--- config.mk ---
export PLATFORM = ihp-sg13g2
export DESIGN_NAME = mxrv_ifu
export DESIGN_NICKNAME = d
export VERILOG_FILES = /design/src/rtl/mxrv_ifu_pkg.sv /design/src/rtl/mxrv_fetch_fifo.sv /design/src/rtl/mxrv_ifu.sv
export VERILOG_INCLUDE_DIRS = /design/src /design/src/rtl
export SDC_FILE = /design/constraint.sdc
export NUM_CORES = 1
export LEC_CHECK = 0
export ABC_CLOCK_PERIOD_IN_PS = 1850
export BUFFER_PORTS_ARGS = -buffer_cell sg13g2_buf_2
export CORE_MARGIN = 20
export CORE_UTILIZATION = 50
export DETAILED_ROUTE_END_ITERATION = 16
export PLACE_DENSITY = 0.76
export RECOVER_POWER = 100
export SYNTH_ARGS = -nofsm -noshare
export SYNTH_HDL_FRONTEND = slang
export SYNTH_SLANG_ARGS = --single-unit
--- constraint.sdc ---
create_clock -name clk -period 1.85 [get_ports clk]
set_clock_uncertainty 0.1 [all_clocks]
set_input_delay 0.37 -clock clk [delete_from_list [all_inputs] [get_ports clk]]
set_output_delay 0.37 -clock clk [all_outputs]
set_load 0.02 [all_outputs]
--- src/rtl/mxrv_defines.sv ---
// Shared macro definitions for the mxrv core.
//   PORT_WORD_WIDTH    data/address word width on all core ports
//   INST_NOP           canonical NOP (addi x0, x0, 0)
//   RESET_PC_DEFAULT   default boot PC
//   IFU_BOOT/RUN/DRAIN fetch-unit state encodings
`ifndef MXRV_DEFINES_SV
`define MXRV_DEFINES_SV

`define PORT_WORD_WIDTH  32
`define INST_NOP         32'h0000_0013
`define RESET_PC_DEFAULT 32'h0000_0000

`define IFU_BOOT  2'd0
`define IFU_RUN   2'd1
`define IFU_DRAIN 2'd2

`endif

--- src/rtl/mxrv_ifu_pkg.sv ---
// Types shared by the instruction fetch unit and its fetch buffer.
//   ifu_state_e    fetch FSM state
//   fetch_entry_t  one fetch-buffer entry: {pc, inst}
`include "mxrv_defines.sv"

package mxrv_ifu_pkg;

   localparam int unsigned WordW = `PORT_WORD_WIDTH;

   typedef enum logic [1:0] {
      StBoot  = `IFU_BOOT,
      StRun   = `IFU_RUN,
      StDrain = `IFU_DRAIN
   } ifu_state_e;

   typedef struct packed {
      logic [WordW-1:0] pc;
      logic [WordW-1:0] inst;
   } fetch_entry_t;

endpackage

--- src/rtl/mxrv_fetch_fifo.sv ---
// Synchronous fetch buffer holding {pc, inst} entries.
// Ports:
//   clk, rst   clock, asynchronous active-high reset
//   flush_i    drop all entries (wins over push/pop)
//   push_i     write wdata_i
//   wdata_i    entry to write
//   pop_i      retire the head entry
//   rdata_o    head entry (valid when !empty_o)
//   empty_o    no entries
//   full_o     Depth entries held
//   count_o    current occupancy
module mxrv_fetch_fifo
   import mxrv_ifu_pkg::*;
#(
   parameter int unsigned Depth = 2
) (
   input  logic                     clk,
   input  logic                     rst,
   input  logic                     flush_i,
   input  logic                     push_i,
   input  fetch_entry_t             wdata_i,
   input  logic                     pop_i,
   output fetch_entry_t             rdata_o,
   output logic                     empty_o,
   output logic                     full_o,
   output logic [$clog2(Depth):0]   count_o
);

   localparam int unsigned AddrW = $clog2(Depth);
   localparam int unsigned CntW  = AddrW + 1;
   localparam logic [AddrW-1:0] PtrOne = AddrW'(1);
   localparam logic [CntW-1:0]  CntOne = CntW'(1);

   fetch_entry_t     mem_q [Depth];
   logic [AddrW-1:0] wr_ptr_q, wr_ptr_d;
   logic [AddrW-1:0] rd_ptr_q, rd_ptr_d;
   logic [CntW-1:0]  count_q, count_d;
   logic             do_push, do_pop;

   assign empty_o = (count_q == '0);
   assign full_o  = (count_q == CntW'(Depth));
   assign count_o = count_q;
   assign rdata_o = mem_q[rd_ptr_q];

   // A pop frees a slot in the same cycle, so push into a full buffer is allowed then.
   assign do_push = push_i && (!full_o || pop_i);
   assign do_pop  = pop_i && !empty_o;

   always_comb begin
      wr_ptr_d = wr_ptr_q;
      rd_ptr_d = rd_ptr_q;
      count_d  = count_q;
      if (flush_i) begin
         wr_ptr_d = '0;
         rd_ptr_d = '0;
         count_d  = '0;
      end else begin
         if (do_push) wr_ptr_d = wr_ptr_q + PtrOne;
         if (do_pop)  rd_ptr_d = rd_ptr_q + PtrOne;
         if (do_push && !do_pop) count_d = count_q + CntOne;
         if (!do_push && do_pop) count_d = count_q - CntOne;
      end
   end

   always_ff @(posedge clk or posedge rst) begin
      if (rst) begin
         wr_ptr_q <= '0;
         rd_ptr_q <= '0;
         count_q  <= '0;
      end else begin
         wr_ptr_q <= wr_ptr_d;
         rd_ptr_q <= rd_ptr_d;
         count_q  <= count_d;
      end
   end

   // Storage needs no reset: occupancy is tracked by count_q.
   always_ff @(posedge clk) begin
      if (do_push && !flush_i) mem_q[wr_ptr_q] <= wdata_i;
   end

endmodule

--- src/rtl/mxrv_ifu.sv ---
// Instruction fetch unit. Owns the PC, issues word fetches over a req/gnt/rvalid
// bus, buffers returned words and hands {inst, pc} to decode on valid/ready.
// Redirects flush the buffer; responses to requests issued before a redirect
// are counted in drop_cnt and discarded while the FSM sits in DRAIN.
// Ports:
//   clk, rst                 clock, asynchronous active-high reset
//   imem_req_o/addr_o        fetch request and word-aligned address
//   imem_gnt_i               request accepted
//   imem_rvalid_i/rdata_i    in-order response
//   redirect_i/redirect_pc_i flush and restart fetch at redirect_pc_i
//   inst_valid_o/ready_i     decode handshake
//   inst_data_o/inst_pc_o    instruction word and its PC
`include "mxrv_defines.sv"

module mxrv_ifu
   import mxrv_ifu_pkg::*;
#(
   parameter logic [`PORT_WORD_WIDTH-1:0] RESET_PC   = `RESET_PC_DEFAULT,
   parameter int unsigned                 FIFO_DEPTH = 2
) (
   input  logic                        clk,
   input  logic                        rst,
   output logic                        imem_req_o,
   output logic [`PORT_WORD_WIDTH-1:0] imem_addr_o,
   input  logic                        imem_gnt_i,
   input  logic                        imem_rvalid_i,
   input  logic [`PORT_WORD_WIDTH-1:0] imem_rdata_i,
   input  logic                        redirect_i,
   input  logic [`PORT_WORD_WIDTH-1:0] redirect_pc_i,
   output logic                        inst_valid_o,
   input  logic                        inst_ready_i,
   output logic [`PORT_WORD_WIDTH-1:0] inst_data_o,
   output logic [`PORT_WORD_WIDTH-1:0] inst_pc_o
);

   localparam int unsigned      CntW        = $clog2(FIFO_DEPTH) + 1;
   localparam logic [CntW-1:0]  CntOne      = CntW'(1);
   localparam logic [CntW:0]    CreditLimit = (CntW + 1)'(FIFO_DEPTH);
   localparam logic [WordW-1:0] PcStep      = WordW'(4);

   ifu_state_e       state_q, state_d;
   logic [WordW-1:0] pc_q, pc_d;
   logic [WordW-1:0] last_pc_q, last_pc_d;
   logic [CntW-1:0]  outstanding_q, outstanding_d;
   logic [CntW-1:0]  drop_cnt_q, drop_cnt_d;

   logic [CntW-1:0]  fifo_count;
   logic             fifo_empty, fifo_full, fifo_push, fifo_pop;
   fetch_entry_t     fifo_wdata, fifo_rdata;
   logic [CntW:0]    credit_used;
   logic             gnt_fire, rsp_drop;
   logic [WordW-1:0] rsp_pc;

   // Each request reserves a buffer slot until its word is popped, so a push
   // can never find the buffer full.
   assign credit_used = {1'b0, fifo_count} + {1'b0, outstanding_q};
   assign imem_req_o  = (state_q == StRun) && (credit_used < CreditLimit);
   assign imem_addr_o = pc_q;
   assign gnt_fire    = imem_req_o && imem_gnt_i;

   assign rsp_drop  = (drop_cnt_q != '0) || (state_q == StBoot) || redirect_i;
   assign fifo_push = imem_rvalid_i && !rsp_drop;

   // When nothing is being dropped every outstanding request was issued
   // sequentially since the last redirect, so the oldest one sits this many
   // words behind pc_q.
   assign rsp_pc = pc_q - {{(WordW - CntW - 2){1'b0}}, outstanding_q, 2'b00};

   assign fifo_wdata   = '{pc: rsp_pc, inst: imem_rdata_i};
   assign inst_valid_o = !fifo_empty;
   assign fifo_pop     = inst_valid_o && inst_ready_i;
   assign inst_data_o  = fifo_empty ? `INST_NOP : fifo_rdata.inst;
   assign inst_pc_o    = fifo_empty ? last_pc_q : fifo_rdata.pc;

   mxrv_fetch_fifo #(
      .Depth (FIFO_DEPTH)
   ) u_fetch_fifo (
      .clk     (clk),
      .rst     (rst),
      .flush_i (redirect_i),
      .push_i  (fifo_push),
      .wdata_i (fifo_wdata),
      .pop_i   (fifo_pop),
      .rdata_o (fifo_rdata),
      .empty_o (fifo_empty),
      .full_o  (fifo_full),
      .count_o (fifo_count)
   );

   always_comb begin
      state_d       = state_q;
      pc_d          = pc_q;
      outstanding_d = outstanding_q;
      drop_cnt_d    = drop_cnt_q;
      last_pc_d     = fifo_empty ? last_pc_q : fifo_rdata.pc;

      if (gnt_fire) begin
         pc_d          = pc_q + PcStep;
         outstanding_d = outstanding_d + CntOne;
      end
      if (imem_rvalid_i && (outstanding_q != '0)) outstanding_d = outstanding_d - CntOne;
      if (imem_rvalid_i && (drop_cnt_q != '0))    drop_cnt_d    = drop_cnt_q - CntOne;

      unique case (state_q)
         StBoot:  state_d = StRun;
         StRun:   state_d = StRun;
         StDrain: if (imem_rvalid_i && (drop_cnt_q == CntOne)) state_d = StRun;
         default: state_d = StBoot;
      endcase

      // Redirect sees this cycle's grant and response already accounted for.
      if (redirect_i) begin
         pc_d       = redirect_pc_i & ~WordW'(3);
         drop_cnt_d = outstanding_d;
         state_d    = (outstanding_d != '0) ? StDrain : StRun;
      end
   end

   always_ff @(posedge clk or posedge rst) begin
      if (rst) begin
         state_q       <= StBoot;
         pc_q          <= RESET_PC;
         last_pc_q     <= RESET_PC;
         outstanding_q <= '0;
         drop_cnt_q    <= '0;
      end else begin
         state_q       <= state_d;
         pc_q          <= pc_d;
         last_pc_q     <= last_pc_d;
         outstanding_q <= outstanding_d;
         drop_cnt_q    <= drop_cnt_d;
      end
   end

   a_push_not_full : assert property (@(posedge clk) disable iff (rst)
      fifo_push |-> !fifo_full);

endmodule
## After elaboration in Yosys (flattened, before gate mapping)

Memory sizes are Yosys's and may differ from the RTL's.
Cells that the tools add are included.

| word-level totals | value |
|---|---|
| flip-flop bits (word level) | 74 |
| memory bits (writable) | 128 |
| input bits | 70 |
| logic and storage cells | 78 |
| memories kept | 1 |

| cells by class | value |
|---|---|
| add/subtract/negate cells | 10 |
| magnitude comparators | 1 |
| equal/unequal tests | 5 |
| mux-type cells | 21 |
| reduce and logical (&&, ||, !) cells | 32 |

Memories:

| name | depth | bits a word | read ports | clocked after Yosys merged registers in | wr ports | line | source |
|---|---|---|---|---|---|---|---|
| u_fetch_fifo.mem_q | 2 | 64 | 1 | 0 | 1 | mxrv_fetch_fifo.sv:34 | `fetch_entry_t mem_q [Depth];` |

Operator list:

| operator | count |
|---|---|
| $mux W32 | 4 |
| $add A32 B3 Y32 const B | 1 |
| $sub A32 B4 Y32 | 1 |
| $mux W2 | 10 |
| $reduce_bool A2 Y1 | 7 |
| $logic_and A1 B1 Y1 | 12 |
| $logic_not A1 Y1 | 6 |
| $mux W1 | 6 |
| $sub A2 B1 Y2 const B | 3 |
| $add A2 B1 Y2 const B | 2 |
| $eq A2 B1 Y1 const B | 2 |
| $eq A2 B2 Y1 const B | 2 |
| $logic_not A2 Y1 | 2 |
| $pmux W2 S2 | 1 |
| $add A2 B2 Y3 | 1 |
| $logic_or A1 B1 Y1 | 3 |
| $lt A3 B2 Y1 const B | 1 |
| $ne A3 B3 Y1 const B | 1 |
| $reduce_bool A3 Y1 | 1 |
| $add A1 B1 Y1 const B | 2 |
| $reduce_or A2 Y1 | 1 |

## Longest topological paths before layout

| logic depth | value |
|---|---|
| depth after elaboration | 10 |
| mapped depth | 10 |
| gate-level depth less buffers | 5 |

## Modules after synthesis

A second synthesis with hierarchy kept.

| second synthesis, totals | value |
|---|---|
| cells, all modules | 867 |
| area total of the unflattened synthesis | 18976.4 µm² |

Modules (own cells, without submodules):

| module | times used | cells each | area an instance (µm²) | sequential area each (µm²) |
|---|---|---|---|---|
| mxrv_fetch_fifo | 1 | 376 | 10757.6 | 6466.5 |
| mxrv_ifu | 1 | 491 | 8218.9 | 3331.2 |

## Least setup slack after synthesis

No wires, ideal clock.

| timing path | value |
|---|---|
| path kind | input-to-reg |
| start | input port imem_rvalid_i |
| end | memory u_fetch_fifo.mem_q[1][10] in the netlist's numbering |
| setup time | 0.122 ns |
| arrival | 1.363 ns |
| setup slack | 0.265 ns |
| cell stages on the path | 8 |
| path buffers | 4 |
| cells stage by stage | buf_2 -> nand2b_1 -> or4_1 -> buf_2 -> nor3_1 -> buf_2 -> buf_2 -> mux2_1 |

| on the way | value |
|---|---|
| longest elaborated chain between the ends | 5 |

RTL lines:

| what | line | source |
|---|---|---|
| from (decl) | mxrv_ifu.sv:26 | `input logic imem_rvalid_i,` |
| $logic_and A1 B1 Y1 | mxrv_ifu.sv:62 | `assign fifo_push = imem_rvalid_i && !rsp_drop;` |
| $logic_and A1 B1 Y1 | mxrv_fetch_fifo.sv:46 | `assign do_push = push_i && (!full_o \|\| pop_i);` |
| $logic_and A1 B1 Y1 | mxrv_fetch_fifo.sv:79 | `if (do_push && !flush_i) mem_q[wr_ptr_q] <= wdata_i;` |
| $mux W1 | mxrv_fetch_fifo.sv:79 |  |
| $mux W1 (not written as such) | mxrv_fetch_fifo.sv:79 |  |
| to (decl) | mxrv_fetch_fifo.sv:34 |  |

No other way between the ends.

## Worst setup path after layout

| timing path | value |
|---|---|
| start | register u_fetch_fifo.rd_ptr_q |
| end | output port inst_pc_o[13] |

| on the way | value |
|---|---|
| longest elaborated chain between the ends | 2 |

RTL lines:

| what | line | source |
|---|---|---|
| from (decl) | mxrv_fetch_fifo.sv:36 | `logic [AddrW-1:0] rd_ptr_q, rd_ptr_d;` |
| from (signal assigned) | mxrv_fetch_fifo.sv:72 | `rd_ptr_q <= rd_ptr_d;` |
| $mem_v2 Z2 W64 | - |  |
| $mux W32 | - |  |
| to (decl) | mxrv_ifu.sv:33 | `` output logic [`PORT_WORD_WIDTH-1:0] inst_pc_o `` |

No other way between the ends.

==> results.toml <==
[outcome]
status = "finished with violations"
violations = "fanout limit"

[place]
hpwl_mm = 28.9
placed_cells = 1386
gp_congestion = 0.554
port_buffers = 163
post-place-ws_ns = 0.0361
place_area_sq_um = 21000

[sta]
hold_ws_ns = 0.0599
max_slew_margin_pct = 87.5
drv_fanout = 1
finalCritPeriodShare_pct = 94.3
finalSetupViolations = 0
final_max_slew_viol_count = 0
fin_crit_ns = 1.75
finalHoldViolCount = 0
tightest_slew_ns = 0.313
layout_setup_ws_ns = 0.105
fmax_mhz = 573

[synthesis]
synth_cell_types = 37
synthesis.area_sq_um = 18500
synth_seq_cells = 196
synth.area.mux_share_pct = 7.04
ys_seq_area_share_pct = 51.8
synth_xor_area_share_pct = 3.21
synth_compound_area_share_pct = 10.4
synth_area_leaders = "dfrbpq_1 (52%), mux2_1 (7.0%), nand2_1 (5.7%)"
avgSynthCellArea_sq_um = 17.2
yosys.area.top_type = "dfrbpq_1"
synthCells = 1076
synth-simple-area-share_pct = 20.3
yosys_warnings = 1
netlist.area_leader.share_pct = 51.8
ys.flop_type = "dfrbpq_1"
synth_comb_area_leader = "simple AND/OR/NAND/NOR gates"

[setup_path]
cp.arrival_ns = 1.28
startpoint_type = "flop"
crit_type = "reg -> out"
worstPathMaxFanout = 8
reg2reg_depth = 7
worst_setup_path_end_kind = "output pin"
worst_ep_required_time_ns = 1.38

[floorplan]
rows = 50
die_w_um = 233
die_y_um = 233
tap_cells = 0
start_util_pct = 51.1
fp.dieArea_sq_um = 54100
ios = 168
core_area_sq_um = 36300

[finish]
drive_above_1_share_pct = 18.9
finalNetCount = 1510
fillers = 1834
diodes = 0
syn_to_final_growth_pct = 22.1
multi_input_area_sq_um = 7600
final_cell_area_sq_um = 22600
regArea_sq_um = 9610
final_cells = 1442

[detailed_routing]
viasPerCell = 5.80
first_pass_iters = 5
route.layer.metal2.wl_mm = 18.4
wl_mm = 36.3
wire_per_inst_um = 25.2
first_iter_violations = 352
drc = 0
routed.top_layer = "Metal5"
route.metal3.wl_mm = 17.2
wl_metal4_um = 754
ant_nets = 0
vias = 8363

[clock_network]
cts.sinks = 196
clockRootBuffer = "buf_8"
postCtsHoldBufs = 0
clkLatencyLatePin_ns = 0.37
cts_tree = "done"
cts-htree-levels = 5
cts_buffers = 49
path_clk_slew_ns = 0.03
cts_max_path_buffers = 3

[grt]
grt_overflow = 0
grt_pass1_vias = 8638
grt_max_degree = 17
grt_pass1_wl_mm = 56.2
grt_usage_pct = 8.76
antenna_found_initial = 0

[flow_run]
maxCapViolations = 0

[power_and_ir_drop]
leakagePower_nw = 1000
powerDensity_nw_per_um2 = 705
irDropWorstVdd_v = 0.00909

[min_path]
min_path_type = "in -> reg"
holdPathStages = 3
==> worst max-delay path, stage by stage (launching register included) <==
cell and delay [ns]:
dfrbpq_2 0.21, buf_8 0.10, buf_2 0.09, buf_1 0.11
nor2b_1 0.07, a21oi_1 0.04, o21ai_1 0.14, buf_2 0.14
==> power by group <==
group	internal, W	switching [W]	total [W]
clock network	0.00257	0.00128	0.00385
registers	0.00801	0.000561	0.00857
logic	0.00159	0.00194	0.00353
==> state kept, by name, summed over array words and instances (netlist names) <==
| signal | flops |
|---|---|
| u_fetch_fifo.mem_q | 124 |
| last_pc_q | 32 |
| imem_addr_o | 30 |
| drop_cnt_q | 2 |
| outstanding_q | 2 |
| state_q | 2 |
| u_fetch_fifo.count_o | 2 |
| u_fetch_fifo.rd_ptr_q | 1 |
| u_fetch_fifo.wr_ptr_q | 1 |
==> cells in the final DEF, fill, tap and decap left out, types with 2 or more instances in the layout <==
master	n
nand2_1	146
o21ai_1	116
nand3_1	42
nand4_1	22
and3_1	6
nand3b_1	4
nor2_2	2
dfrbpq_1	193
nand2b_1	39
dfrbpq_2	3
a21oi_1	73
nor2_1	19
tielo	2
tiehi	124
nand2_2	2
and2_1	11
xor2_1	12
nor2b_1	33
a22oi_1	16
a21o_1	2
buf_16	16
or2_1	4
and4_1	7
nor3_2	2
nor3_1	24
buf_8	44
nor4_1	26
mux2_1	72
buf_4	15
or4_1	13
buf_1	95
xnor2_1	29
nor4_2	5
inv_1	35
buf_2	182
or3_1	4
==> through the flow <==
stage | util [%] | power [W] | TNS (ns)
after floorplan | - | 0.0108 | 0
after global placement | 57.9 | 0.0119 | 0
after CTS | 62.2 | 0.0160 | 0
after detailed placement | 57.9 | 0.0121 | 0
after global routing | 62.4 | 0.0167 | -0.00354
final | 62.4 | 0.0160 | 0
==> per-layer routing <==
layer | GRT usage (%) | vias up
Metal1 | - | 4447
Metal2 | 20.7 | 3767
Metal3 | 14.9 | 147
Metal4 | 0 | 2
Metal5 | 0 | -
==> synth_stat cells, types with 16 or more instances <==
master,count
dfrbpq_1,196
nand2_1,146
o21ai_1,116
a21oi_1,73
mux2_1,72
buf_1,63
nand3_1,42
nand2b_1,39
nor2b_1,33
inv_1,31
xnor2_1,29
buf_2,26
nor4_1,26
nor3_1,24
nand4_1,22
nor2_1,20
a22oi_1,16
buf_4,16
==> worst paths after layout <==
check	start	slack (ns)	endpoint
max reg2reg	imem_addr_o[2]$_DFFE_PP0P_	0.18	imem_addr_o[23]$_DFFE_PP0P_
max	u_fetch_fifo.rd_ptr_q$_DFFE_PP0P_	0.10	inst_pc_o[13]
min in group asynchronous	rst	0.34	last_pc_q[10]$_DFF_PP0_
min	redirect_pc_i[18]	0.06	imem_addr_o[18]$_DFFE_PP0P_
max in group asynchronous	rst	0.85	drop_cnt_q[0]$_DFFE_PP0P_
min reg2reg	last_pc_q[0]$_DFF_PP0_	0.17	last_pc_q[0]$_DFF_PP0_
==> cell type report <==
cell class	instances	area share (%)
Inverter	31	0.745
Sequential cell	196	42.4
Tie cell	126	4.04
Clock buffer	49	6.64
Timing Repair Buffer	303	12.4
Multi-Input combinational cell	733	33.6
Clock inverter	4	0.0962
==> logic make-up (layout without fill, tap and decap cells) <==
logic type / Yosys count / count (layout)
other: 2 / 126
DFF: 196 / 196
xor gates and xnor gates: 41 / 41
muxes: 72 / 72
and+or+nand+nor: 412 / 412
buffers and inverters: 145 / 387
AOI/OAI and AO/OA: 208 / 208
==> repair_timing <==
| item | CTS | global route |
|---|---|---|
| pin swaps | 0 | 3 |
| setup buffers | 0 | 3 |
| gates resized for setup | 12 | 13 |
| endpoints found under the setup margin | 44 | 42 |
(Power assumes the default switching activity.)
